$ cat config.mk
export PLATFORM = asap7
export DESIGN_NAME = hazard_ctrl
export DESIGN_NICKNAME = d
export VERILOG_FILES = /design/src/rtl/hazard_ctrl_pkg.sv /design/src/rtl/hazard_detect.sv /design/src/rtl/hazard_ctrl.sv
export SDC_FILE = /design/constraint.sdc
export NUM_CORES = 1
export LEC_CHECK = 0
export BUFFER_PORTS_ARGS = -buffer_cell BUFx2_ASAP7_75t_R
export CORE_MARGIN = 2.5
export CORE_UTILIZATION = 29
export CORNER = TC
export CTS_CLUSTER_DIAMETER = 10
export DETAILED_ROUTE_END_ITERATION = 7
export PLACE_DENSITY = 0.45
export REMOVE_ABC_BUFFERS = 1
export SETUP_SLACK_MARGIN = 50.0
export SLEW_MARGIN = 15
export SYNTH_ARGS = -nofsm -noshare
export SYNTH_HDL_FRONTEND = slang
export SYNTH_SLANG_ARGS = --single-unit
$ cat constraint.sdc
# times in ps, capacitances in fF
create_clock -name clk -period 1007 [get_ports clk]
set_clock_uncertainty 5 [all_clocks]
set_input_delay 251.75 -clock clk [delete_from_list [all_inputs] [get_ports clk]]
set_output_delay 251.75 -clock clk [all_outputs]
set_load 2 [all_outputs]
$ cat src/rtl/hazard_ctrl_pkg.sv
// +-------------------------------------------------------------------+
// | hazard_ctrl_pkg : shared state encodings, defaults and helpers     |
// | rev 1.0                                                            |
// +-------------------------------------------------------------------+
`default_nettype none

package hazard_ctrl_pkg;

  typedef enum logic [1:0] {
    ST_RUN     = 2'd0,
    ST_FLUSH   = 2'd1,
    ST_MEMWAIT = 2'd2
  } ctrl_state_t;

  localparam int DEF_FLUSH_CYCLES = 2;
  localparam int DEF_MEM_TIMEOUT  = 255;

  function automatic logic [15:0] sat_inc16(input logic [15:0] v);
    return (v == 16'hFFFF) ? v : v + 16'd1;
  endfunction

endpackage

`default_nettype wire

$ cat src/rtl/hazard_detect.sv
// +-------------------------------------------------------------------+
// | hazard_detect : combinational load-use hazard comparator           |
// | rev 1.0                                                            |
// +-------------------------------------------------------------------+
`default_nettype none

module hazard_detect
  import hazard_ctrl_pkg::*;
(
  input  logic       id_valid,
  input  logic [4:0] id_rs1,
  input  logic [4:0] id_rs2,
  input  logic       id_uses_rs1,
  input  logic       id_uses_rs2,
  input  logic       ex_valid,
  input  logic       ex_mem_read,
  input  logic [4:0] ex_rd,
  output logic       load_use
);

  logic rs1_hit;
  logic rs2_hit;
  logic ex_load;

  // x0 is hardwired to zero, so a load targeting it never creates a dependency
  assign ex_load  = ex_valid & ex_mem_read & (ex_rd != 5'd0);
  assign rs1_hit  = id_uses_rs1 & (id_rs1 == ex_rd);
  assign rs2_hit  = id_uses_rs2 & (id_rs2 == ex_rd);
  assign load_use = ex_load & id_valid & (rs1_hit | rs2_hit);

endmodule

`default_nettype wire

$ cat src/rtl/hazard_ctrl.sv
// +-------------------------------------------------------------------+
// | hazard_ctrl : branch flush / dmem wait / load-use stall controller |
// | rev 1.0                                                            |
// +-------------------------------------------------------------------+
`default_nettype none

module hazard_ctrl
  import hazard_ctrl_pkg::*;
#(
  parameter int FLUSH_CYCLES = DEF_FLUSH_CYCLES,
  parameter int MEM_TIMEOUT  = DEF_MEM_TIMEOUT
) (
  input  logic        clk,
  input  logic        reset,
  input  logic        id_valid,
  input  logic [4:0]  id_rs1,
  input  logic [4:0]  id_rs2,
  input  logic        id_uses_rs1,
  input  logic        id_uses_rs2,
  input  logic        ex_valid,
  input  logic        ex_mem_read,
  input  logic [4:0]  ex_rd,
  input  logic        ex_branch_taken,
  input  logic        dmem_req,
  input  logic        dmem_ready,
  output logic        pc_stall,
  output logic        if_id_stall,
  output logic        if_id_flush,
  output logic        combined_stall,
  output logic        pipe_freeze,
  output logic [1:0]  ctrl_state,
  output logic [15:0] stall_count,
  output logic        mem_timeout
);

  localparam logic [1:0]  FLUSH_LOAD  = (FLUSH_CYCLES > 1) ? 2'(FLUSH_CYCLES - 2) : 2'd0;
  localparam logic [15:0] TIMEOUT_LIM = 16'(MEM_TIMEOUT);

  ctrl_state_t state;
  ctrl_state_t next_state;
  logic [1:0]  flush_cnt;
  logic [15:0] wait_cnt;
  logic [15:0] wait_next;
  logic        load_use;
  logic        mem_pend;
  logic        waiting;
  logic        load_flush;

  hazard_detect u_detect (
    .id_valid    (id_valid),
    .id_rs1      (id_rs1),
    .id_rs2      (id_rs2),
    .id_uses_rs1 (id_uses_rs1),
    .id_uses_rs2 (id_uses_rs2),
    .ex_valid    (ex_valid),
    .ex_mem_read (ex_mem_read),
    .ex_rd       (ex_rd),
    .load_use    (load_use)
  );

  assign mem_pend   = dmem_req & ~dmem_ready;
  assign ctrl_state = state;

  always_comb begin
    pc_stall       = 1'b0;
    if_id_stall    = 1'b0;
    if_id_flush    = 1'b0;
    combined_stall = 1'b0;
    pipe_freeze    = 1'b0;
    next_state     = state;
    waiting        = 1'b0;
    load_flush     = 1'b0;
    if (!reset) begin
      case (state)
        ST_RUN: begin
          if (ex_branch_taken) begin
            if_id_flush    = 1'b1;
            combined_stall = 1'b1;
            load_flush     = 1'b1;
            next_state     = (FLUSH_CYCLES > 1) ? ST_FLUSH : ST_RUN;
          end else if (mem_pend) begin
            pc_stall    = 1'b1;
            if_id_stall = 1'b1;
            pipe_freeze = 1'b1;
            waiting     = 1'b1;
            next_state  = ST_MEMWAIT;
          end else if (load_use) begin
            pc_stall       = 1'b1;
            if_id_stall    = 1'b1;
            combined_stall = 1'b1;
          end
        end
        ST_FLUSH: begin
          // A data request arriving mid-flush stalls alongside the flush
          if_id_flush    = 1'b1;
          combined_stall = 1'b1;
          if (mem_pend) begin
            pc_stall    = 1'b1;
            if_id_stall = 1'b1;
            pipe_freeze = 1'b1;
            waiting     = 1'b1;
          end
          if (flush_cnt == 2'd0)
            next_state = mem_pend ? ST_MEMWAIT : ST_RUN;
        end
        ST_MEMWAIT: begin
          if (!dmem_ready) begin
            pc_stall    = 1'b1;
            if_id_stall = 1'b1;
            pipe_freeze = 1'b1;
            waiting     = 1'b1;
          end else begin
            next_state = ST_RUN;
          end
        end
        default: next_state = ST_RUN;
      endcase
    end
  end

  always_comb begin
    wait_next = 16'd0;
    if (waiting)
      wait_next = (state == ST_RUN) ? 16'd1 : sat_inc16(wait_cnt);
  end

  always_ff @(posedge clk) begin
    if (reset) begin
      state       <= ST_RUN;
      flush_cnt   <= 2'd0;
      wait_cnt    <= 16'd0;
      stall_count <= 16'd0;
      mem_timeout <= 1'b0;
    end else begin
      state    <= next_state;
      wait_cnt <= wait_next;
      if (load_flush)
        flush_cnt <= FLUSH_LOAD;
      else if (state == ST_FLUSH && flush_cnt != 2'd0)
        flush_cnt <= flush_cnt - 2'd1;
      if (waiting && wait_next >= TIMEOUT_LIM)
        mem_timeout <= 1'b1;
      if (pc_stall)
        stall_count <= sat_inc16(stall_count);
    end
  end

endmodule

`default_nettype wire

Yosys cells after proc, flatten, opt, wreduce, memory -nomap -nowiden
Cells that the tools add are included.
{ "word_totals": {"ff_bits": 37, "in_bits": 25, "word_cells": 65} }
{ "op_classes": {"n_addsub": 3, "n_lt_le_gt_ge": 1, "n_eq_ne": 9, "mux": 28, "bitwise_logic": 10, "reduce_logical": 9} }
{ "ops": {"columns": ["operator", "n"], "rows": [
  ["$mux 16", 3],
  ["$add 16x1->16 const B", 2],
  ["$eq 16x16->1 const B", 2],
  ["$ge 16x8->1 const B", 1],
  ["$mux 1", 15],
  ["$eq 5x5->1", 2],
  ["$mux 2", 5],
  ["$and 1x1->1", 7],
  ["$pmux 1 s3", 2],
  ["$pmux 2 s3", 1],
  ["$reduce_bool 5->1", 1],
  ["$logic_not 2->1", 2],
  ["$ne 2x2->1 const B", 2],
  ["$pmux 1 s2", 2],
  ["$ne 3x3->1 const B", 1],
  ["$reduce_and 3->1", 1],
  ["$eq 2x1->1 const B", 1],
  ["$eq 2x2->1 const B", 1],
  ["$logic_and 1x1->1", 2],
  ["$not 1->1", 2],
  ["$reduce_and 2->1", 1],
  ["$reduce_bool 2->1", 1],
  ["$reduce_or 2->1", 1],
  ["$sub 2x1->2 const B", 1],
  ["$or 1x1->1", 1]
]} }

Logic depth before layout (Yosys ltp)
Gate-level depths: netlist of run 1.
{ "depth": {"word_depth": 10, "mapped_depth": 9, "depth_no_buf": 7} }

Hierarchy
From an unflattened synthesis of run 1, not the netlist that was laid out.
{ "unflattened": {"cells_unflattened": 236, "hier_area_um2": 30.472} }
{ "by_module_without_submodules": {"columns": ["mod", "instances", "cells_per_inst", "area_per_inst_um2", "seq_area_each_um2"], "rows": [
  ["hazard_ctrl", 1, 219, 28.139, 10.789],
  ["hazard_detect", 1, 17, 2.333, 0.000]
]} }

Worst setup path after synthesis of run 1
OpenSTA, ideal clock, no wires.
{ "synth_timing": {"kind": "input-to-output", "from": "input reset", "to": "output pc_stall", "arrival_time_ps": 442.6, "required_time_ps": 750.2, "setup_slack_ps": 307.6, "stages": 7, "path_buffers": 3, "path_cell_list": "BUFx2 INVx1 AND4x1 OA211x2 BUFx2 OR2x2 BUFx2"} }
{ "synth_via": {"elab_chain_len": 1} }
{ "synth_rtl": {"columns": ["item", "line_no", "source"], "rows": [
  ["start, declared", "hazard_ctrl.sv:14", "input logic reset,"],
  ["$mux 1", null, null],
  ["end, declared", "hazard_ctrl.sv:26", "output logic pc_stall,"]
]} }
Every way passes these cells.

Worst setup path after layout of run 1
{ "layout_timing": {"from": "input reset", "to": "output pc_stall"} }
{ "layout_via": {"elab_chain_len": 1} }
{ "layout_rtl": {"columns": ["item", "line_no", "source"], "rows": [
  ["$mux 1", "hazard_ctrl.sv:73", "if (!reset) begin"]
]} }
Every way passes these cells.

==> results of run 1 <==
## cell type report
type	count	area, um^2
timing repair buffer	48	3.50
sequential	37	10.8
tap	74	2.16
fill	553	66.0
inverter	31	1.36
multi-input combinational	169	17.8
clock buffer	8	0.846
## cell usage after synthesis
cell type / count
DFFHQNx1: 37
INVx1: 31
AND2x2: 17
AND3x1: 15
XNOR2x2: 15
NOR2x1: 14
OA21x2: 14
NAND2x1: 12
OR3x1: 12
AO21x1: 11
OR4x1: 10
BUFx2: 8
OA211x2: 8
OAI21x1: 7
AND4x1: 6
OR5x1: 6
AOI21x1: 5
XOR2x2: 5
OR2x2: 4
AND3x2: 1
AND5x1: 1
AO32x1: 1
AOI22x1: 1
BUFx3: 1
BUFx4f: 1
NAND3x1: 1
NOR3x1: 1
OA222x2: 1
OR4x2: 1
## metal layers
metal	share of wire [%]	vias to the layer above
M4	18	18
M6	0	0
M1	-	936
M7	0	-
M3	42	93
M5	2.7	0
M2	38	1147
## metrics by stage
stage / hold WS, ps / total power [mW] / util (%) / cells
finish: 52.1 / 0.0818 / 35.6 / 367
detailed placement: 53.9 / 0.0548 / 34.8 / 359
global route: 58.5 / 0.0843 / 35.6 / 367
global placement: 56.7 / 0.0548 / 34.8 / 359
floorplan: 48.6 / 0.0513 / - / 237
CTS: 52.9 / 0.0826 / 35.6 / 367
## critical path, stage by stage
cell and delay (ps):
BUFx2 27, INVx1 61, AND4x1 43, OA211x2 39, OR2x2 26, BUFx2 22
## kinds of logic after synthesis
logic type / Yosys count / synth area share [%]
AOI/OAI and AO/OA: 48 / 16.8
buffers and inverters: 41 / 6.97
and+or+nand+nor: 101 / 30.8
xor gates and xnor gates: 20 / 10.4
DFF: 37 / 35.1
## flip-flops by register name, summed over array words and instances, names as in the netlist
register,flops
wait_cnt,16
stall_count,16
flush_cnt,2
mem_timeout,1
ctrl_state,2
## power breakdown
part | total [mW] | switching, mW | internal, mW | leakage (nW)
Sequential | 0.0441 | 0.000608 | 0.0435 | 8.10
Clock | 0.0291 | 0.0148 | 0.0143 | 1.02
Combinational | 0.00860 | 0.00397 | 0.00460 | 24.4
## how the worst max path moves through the flow
| stage | start | end | depth (start not counted) |
|---|---|---|---|
| after floorplan | ex_rd[0] | if_id_stall | 5 |
| final | reset | pc_stall | 6 |
| after global routing | reset | pc_stall | 6 |
| after detailed placement | reset | if_id_stall | 6 |
| after CTS | reset | if_id_stall | 6 |
| after global placement | reset | if_id_stall | 6 |
==> flow_summary.yaml, run 1 <==
status:
  run_status: "completed"
power_and_ir_drop:
  irDropWorstVdd_mv: 0.650
  p_per_area_nw_per_um2: 2240
  power_leakage_nw: 33.5
route:
  detail-route-antenna-nets: 0
  wl_m3_um: 276
  num_vias: 2194
  drt-initial-drc-count: 34
  wirelength_um: 665
  drc: 0
  avgRoutedWirePerCell_um: 1.81
  via_per_inst: 5.98
  dr_wl_m4_um: 117
  wl_m2_um: 253
  dr.pass1.iters: 3
run:
  maxCapViolations: 0
synth:
  netlist.top_cell.by_area: "DFFHQNx1"
  synth.avg_cell_area_um2: 0.125
  synthesis.area_um2: 30.8
  synth-seq-cells: 37
  yosysWarnings: 1
  synthCells: 247
  ys_seq_area_share_pct: 35.1
  netlist-cell-type-count: 29
  post-synth-top-area-fraction_pct: 35.1
  synth_area_leaders: "DFFHQNx1, XNOR2x2, AND2x2, OA21x2, INVx1"
worst_hold_path:
  min_from: "stall_count[15]"
  holdPathEnd: "stall_count[15]"
  hold_depth: 1
  hold_path.class: "reg -> reg"
layout:
  num-nets-final: 317
  final_cell_mix: "BUFx2, DFFHQNx1, INVx1"
  postLayoutCellArea_um2: 36.5
  drive_above_1_share_pct: 41.6
  final_common_cell: "BUFx2"
  area_delta_synth_final_pct: 18.6
  diodes: 0
clocking:
  cts_tree: "done"
  clockRootBuffer: "BUFx2"
  clock_path_buffers: 2
  path_clk_slew_ps: 35
  clk_latency_ps: 54
  postCtsSetupBuffers: 0
  cts_buffers: 5
  hold_buffers: 0
  cts_sinks: 37
  ctsResizeCount: 0
  cts_max_level: 2
sta:
  hold_violations: 0
  tns_ps: 0
  relSlewSlack_pct: 62.3
  slew_violations: 0
  finalSetupViolCount: 0
  rsz0062_at_grt: "false"
  worstMarginPinSlew_ps: 121
  fin_ws_ps: 276
  period_minus_slack_ps: 731
  maxClockFrequency_mhz: 1370
  period_share_pct: 72.6
global_routing:
  grt_pass1_vias: 2122
  track_usage_pct: 3.57
  grt.m2_usage_pct: 7.10
  grt_pass1_wl_um: 1060
  busiest_layer: "M2"
  grtUsagem3_pct: 5.90
  grtUsagem4_pct: 3.62
  grt_max_degree: 19
  grt-ovfl-total: 0
critical_path:
  timing.rr.start: "wait_cnt[4]"
  ff2ff_setup_slack_ps: 636
  crit_type: "in -> out"
  cp-end-kind: "primary output"
  start_kind: "input pin"
  critPathArrivalTime_ps: 474
  required_ps: 750
  crit_fanout: 18
  r2r-end: "mem_timeout"
  rr_worst_depth: 7
floorplanning:
  dieHeight_um: 15.3
  die_w_um: 15.3
  die_area_um2: 234
  start_util_pct: 30.0
  row_count: 37
  fp.coreArea_um2: 102
  io_pins: 49
place:
  preCtsSetupSlack_ps: 271
  place_area_um2: 35.6
  gp_congestion: 0.541
  hpwl_um: 546
  port_buffers: 48
(Power assumes the default switching activity.)
==> run 2, diff against run 1 <==
--- a/config.mk
+++ b/config.mk
@@ -11,7 +11,7 @@
 export CORNER = TC
 export CTS_CLUSTER_DIAMETER = 10
 export DETAILED_ROUTE_END_ITERATION = 7
-export PLACE_DENSITY = 0.45
+export PLACE_DENSITY = 0.47
 export REMOVE_ABC_BUFFERS = 1
 export SETUP_SLACK_MARGIN = 50.0
 export SLEW_MARGIN = 15
==> constraint.sdc (replaced) <==
# times in ps, capacitances in fF
create_clock -name clk -period 613 [get_ports clk]
set_clock_uncertainty 5 [all_clocks]
set_input_delay 153.25 -clock clk [delete_from_list [all_inputs] [get_ports clk]]
set_output_delay 153.25 -clock clk [all_outputs]
set_load 2 [all_outputs]
==> run 2 against run 1 <==
Sequential share of layout area shrank 0.071 points. Register-to-register slack worse by 390 ps. Hold slack got worse by 0.80 ps. Highest routed layer unchanged. Sequential cell count did not move. Die area did not move. Critical path depth rose by 1. Critical path type unchanged. First-iteration DRC count shrank 65%. Cell area up 0.24%. Clock power increased by 64%. Core utilization up 0.085 points. Worst setup slack worse by 170 ps.
==> flow_summary.yaml, run 2 (synthesized netlist as in run 1, its figures left out) <==
sta:
  tns_ps: 0
  finalSetupViolCount: 0
  hold_violations: 0
  period_share_pct: 83.4
  worstMarginPinSlew_ps: 70.2
  maxClockFrequency_mhz: 1960
  slew_violations: 0
  rsz0062_at_grt: "false"
  relSlewSlack_pct: 78.1
  period_minus_slack_ps: 511
critical_path:
  cp-end-kind: "primary output"
  slowest_delay_ps: 42
  critPathArrivalTime_ps: 353
  crit_fanout: 7
  crit_path_top_delay_cell: "AND5x1"
  cp.depth: 7
  crit_top_cell: "BUFx2"
  start_kind: "input pin"
  crit_buf_inv: 2
  rr_worst_depth: 7
  crit_type: "in -> out"
  critPathTopFamily: "simple AND/OR/NAND/NOR gates"
  required_ps: 455
  path_cells: "BUFx2, XNOR2x2, AND2x2, AND5x1, OA211x2, OR2x2, BUFx2"
layout:
  area_delta_synth_final_pct: 18.9
  drive_above_1_share_pct: 41.8
  ff_latch_area_um2: 10.8
  reg.largest.list: "stall_count: 16 flops, wait_cnt: 16 flops"
  num-nets-final: 318
  fillers: 522
  diodes: 0
  final_common_cell: "BUFx2"
  final_cell_mix: "BUFx2, DFFHQNx1, INVx1"
  multi_input_area_um2: 17.8
global_routing:
  grt-ovfl-total: 0
  grt_pass1_vias: 2124
  grt_pass1_wl_um: 1040
  track_usage_pct: 3.50
  grt_max_degree: 18
power_and_ir_drop:
  switching_share_pct: 23.6
  combPwrFrac_pct: 10.7
  power.net_switching_mw: 0.0317
  irDropWorstVdd_mv: 1.07
  power_leakage_nw: 33.6
  power_frac_clock_pct: 35.4
  p_per_area_nw_per_um2: 3670
  seq_power_share_pct: 53.9
  totalPowerFinal_mw: 0.134
  intPower_mw: 0.103
route:
  wirelength_um: 670
  via_per_inst: 5.90
  avgRoutedWirePerCell_um: 1.82
  num_vias: 2171
  detail-route-antenna-nets: 0
  drt-initial-drc-count: 12
  dr.pass1.iters: 2
  drc: 0
clocking:
  path_clk_slew_ps: 34
  cts_sinks: 37
  clock_path_buffers: 2
  cts_tree: "done"
  postCtsSetupBuffers: 0
  cts_max_level: 2
  clockRootBuffer: "BUFx2"
  ctsResizeCount: 0
  cts_buffers: 5
  clk_latency_ps: 54
  hold_buffers: 0
floorplanning:
  die_w_um: 15.3
  row_count: 37
  start_util_pct: 30.0
  die_area_um2: 234
  fp.coreArea_um2: 102
  dieHeight_um: 15.3
  io_pins: 49
status:
  run_status: "completed"
run:
  maxCapViolations: 0
worst_hold_path:
  hold_path.class: "reg -> reg"
  hold_depth: 1
place:
  port_buffers: 48
  gp_congestion: 0.514
  hpwl_um: 546
run 2: cell count changes in the layout (fill, tap and decap cells not counted), sizes merged:
cell  change
BUF       +1
run 2: per-layer routing:
metal / up-vias / wire [um] / track usage [%]
M3: 83 / 276 / 6.03
M6: 0 / 0 / 0
M7: - / 0 / 0
M5: 0 / 17 / 1.12
M4: 19 / 105 / 3.31
M2: 1131 / 270 / 6.90
M1: 938 / - / -
run 2: layout make-up:
cell class,instances,area share (%)
multi-input cells,169,48.8
flip-flops and latches,37,29.5
repair buffers,49,9.81
well taps,74,5.90
inverters,31,3.71
clock buffers,8,2.31
run 2: through the flow:
step | util, % | instances | hold WS (ps) | cell area [um^2] | setup slack, ps
floorplan | - | 237 | 48.6 | 30.0 | 147
global placement | 34.9 | 360 | 54.0 | 35.7 | 103
detailed placement | 34.9 | 360 | 52.7 | 35.7 | 101
CTS | 35.7 | 368 | 51.8 | 36.6 | 100
global route | 35.7 | 368 | 53.3 | 36.6 | 94.5
finish | 35.7 | 368 | 51.3 | 36.6 | 102
run 2: final timing paths:
path,from,endpoint,slack (ps)
worst max-delay path,ex_rd[0],pc_stall,102
worst max register to register,wait_cnt[2],mem_timeout,242
worst min-delay path,stall_count[15],stall_count[15],51
worst min register to register,stall_count[15],stall_count[15],51
run 2: power groups by stage:
stage / combinational [mW] / sequential, mW / clock, mW
after floorplan: 0.00865 / 0.0756 / 0
after global placement: 0.0146 / 0.0757 / 0
after detailed placement: 0.0146 / 0.0757 / 0
after CTS: 0.0146 / 0.0725 / 0.0482
after global routing: 0.0152 / 0.0725 / 0.0504
final: 0.0143 / 0.0725 / 0.0476
==> run 3, diff against run 2 <==
--- a/config.mk
+++ b/config.mk
@@ -11,7 +11,7 @@
 export CORNER = TC
 export CTS_CLUSTER_DIAMETER = 10
 export DETAILED_ROUTE_END_ITERATION = 7
-export PLACE_DENSITY = 0.47
+export PLACE_DENSITY = 0.45
 export REMOVE_ABC_BUFFERS = 1
 export SETUP_SLACK_MARGIN = 50.0
 export SLEW_MARGIN = 15
==> constraint.sdc (replaced) <==
# times in ps, capacitances in fF
create_clock -name clk -period 500 [get_ports clk]
set_clock_uncertainty 5 [all_clocks]
set_input_delay 125 -clock clk [delete_from_list [all_inputs] [get_ports clk]]
set_output_delay 125 -clock clk [all_outputs]
set_load 2 [all_outputs]
==> run 3 against run 2 <==
Global-route usage hardly changed. Register-to-register slack worse by 110 ps. Die area stayed put. Core utilization hardly changed. Non-clock buffer count is 1 higher. Cell area is 0.12% lower. Via count is 1.4% higher. Hold slack better by 1.6 ps. Count of clock-buffer cells in the layout is 2 lower. Critical path type unchanged. Critical endpoint is now if_id_stall. Largest cell class unchanged.
==> flow_summary.yaml, run 3 (synthesized netlist as in run 1, its figures left out) <==
status:
  run_status: "completed"
layout:
  final_common_cell: "BUFx2"
  area_delta_synth_final_pct: 18.7
  final_util_pct: 35.6
  final_cell_mix: "BUFx2, DFFHQNx1, INVx1"
  fin_cells: 369
  reg.largest.list: "stall_count: 16 flops, wait_cnt: 16 flops"
  postLayoutCellArea_um2: 36.5
  diodes: 0
  drive_above_1_share_pct: 42.0
  num-nets-final: 319
sta:
  hold_violations: 0
  period_share_pct: 87.5
  relSlewSlack_pct: 77.5
  period_minus_slack_ps: 437
  tns_ps: 0
  finalSetupViolCount: 0
  rsz0062_at_grt: "false"
  worstMarginPinSlew_ps: 71.9
  maxClockFrequency_mhz: 2290
  slew_violations: 0
  fin_ws_ps: 62.6
  holdWs_ps: 52.8
global_routing:
  grt_pass1_wl_um: 1060
  grt_pass1_vias: 2196
  grt-ovfl-total: 0
  grt_max_degree: 14
  track_usage_pct: 3.51
clocking:
  clk_latency_ps: 54
  cts_sinks: 37
  cts_buffers: 5
  clockRootBuffer: "BUFx2"
  path_clk_slew_ps: 38
  clock_path_buffers: 2
  cts_max_level: 2
  cts_tree: "done"
  hold_buffers: 0
place:
  place_area_um2: 35.7
  dp.cells: 360
  port_buffers: 48
  hpwl_um: 544
  preCtsSetupSlack_ps: 44.3
  gp_congestion: 0.534
worst_hold_path:
  hold_path.class: "reg -> reg"
  min_from: "stall_count[15]"
power_and_ir_drop:
  irDropWorstVdd_mv: 1.30
  power_leakage_nw: 33.6
  totalPowerFinal_mw: 0.157
  p_per_area_nw_per_um2: 4310
critical_path:
  cp-startpoint: "ex_rd[3]"
  critPathArrivalTime_ps: 307
  cp-end-kind: "primary output"
  ff2ff_setup_slack_ps: 128
  crit_fanout: 3
  start_kind: "input pin"
  crit_type: "in -> out"
  required_ps: 370
  timing.rr.start: "wait_cnt[3]"
route:
  wirelength_um: 668
  dr.pass1.iters: 2
  drc: 0
  avgRoutedWirePerCell_um: 1.81
  via_per_inst: 5.96
  detail-route-antenna-nets: 0
  num_vias: 2201
  drt-initial-drc-count: 55
floorplanning:
  row_count: 37
  io_pins: 49
  dieHeight_um: 15.3
  fp.coreArea_um2: 102
  start_util_pct: 30.0
  die_area_um2: 234
  die_w_um: 15.3
run:
  maxCapViolations: 0
[run 3: cell types whose count changed in the layout (fill, tap and decap cells not counted), sizes merged]
cell  before  now
INV       31   33
BUF       57   56
[run 3: repair_timing]
action | CTS | global route
endpoints found under the hold margin | 0 | 0
gates resized for setup | 0 | 0
setup buffers | 1 | 0
endpoints found under the setup margin | 2 | 0
[run 3: layout make-up]
type,instances,area (um^2)
repair buffers,50,3.67
clock inverters,2,0.146
well taps,74,2.16
multi-input cells,169,17.8
fillers,531,66.0
clock buffers,6,0.569
inverters,31,1.36
flip-flops and latches,37,10.8
[run 3: worst paths after layout]
check	endpoint	depth (start not counted)
worst max-delay path	if_id_stall	7
worst min-delay path	stall_count[15]	1
worst max register to register	mem_timeout	7
worst min register to register	stall_count[15]	1
[run 3: metal layers]
layer | up-vias | wire length [um] | global-route usage [%]
M1 | 940 | - | -
M2 | 1146 | 250 | 6.62
M3 | 94 | 284 | 6.30
M4 | 21 | 114 | 3.40
M5 | 0 | 18 | 1.09
M6 | 0 | 0 | 0
M7 | - | 0 | 0
[run 3: report_power, final]
part | internal, mW | total [mW] | switching, mW
registers | 0.0876 | 0.0888 | 0.00123
logic | 0.00941 | 0.0176 | 0.00817
clock network | 0.0202 | 0.0510 | 0.0308
[run 3: worst max-delay path, cell delays in order]
cell	delay, ps
BUFx2	20
XNOR2x2	29
AND2x2	18
AND5x1	43
OA211x2	30
OR2x2	21
BUFx2	22
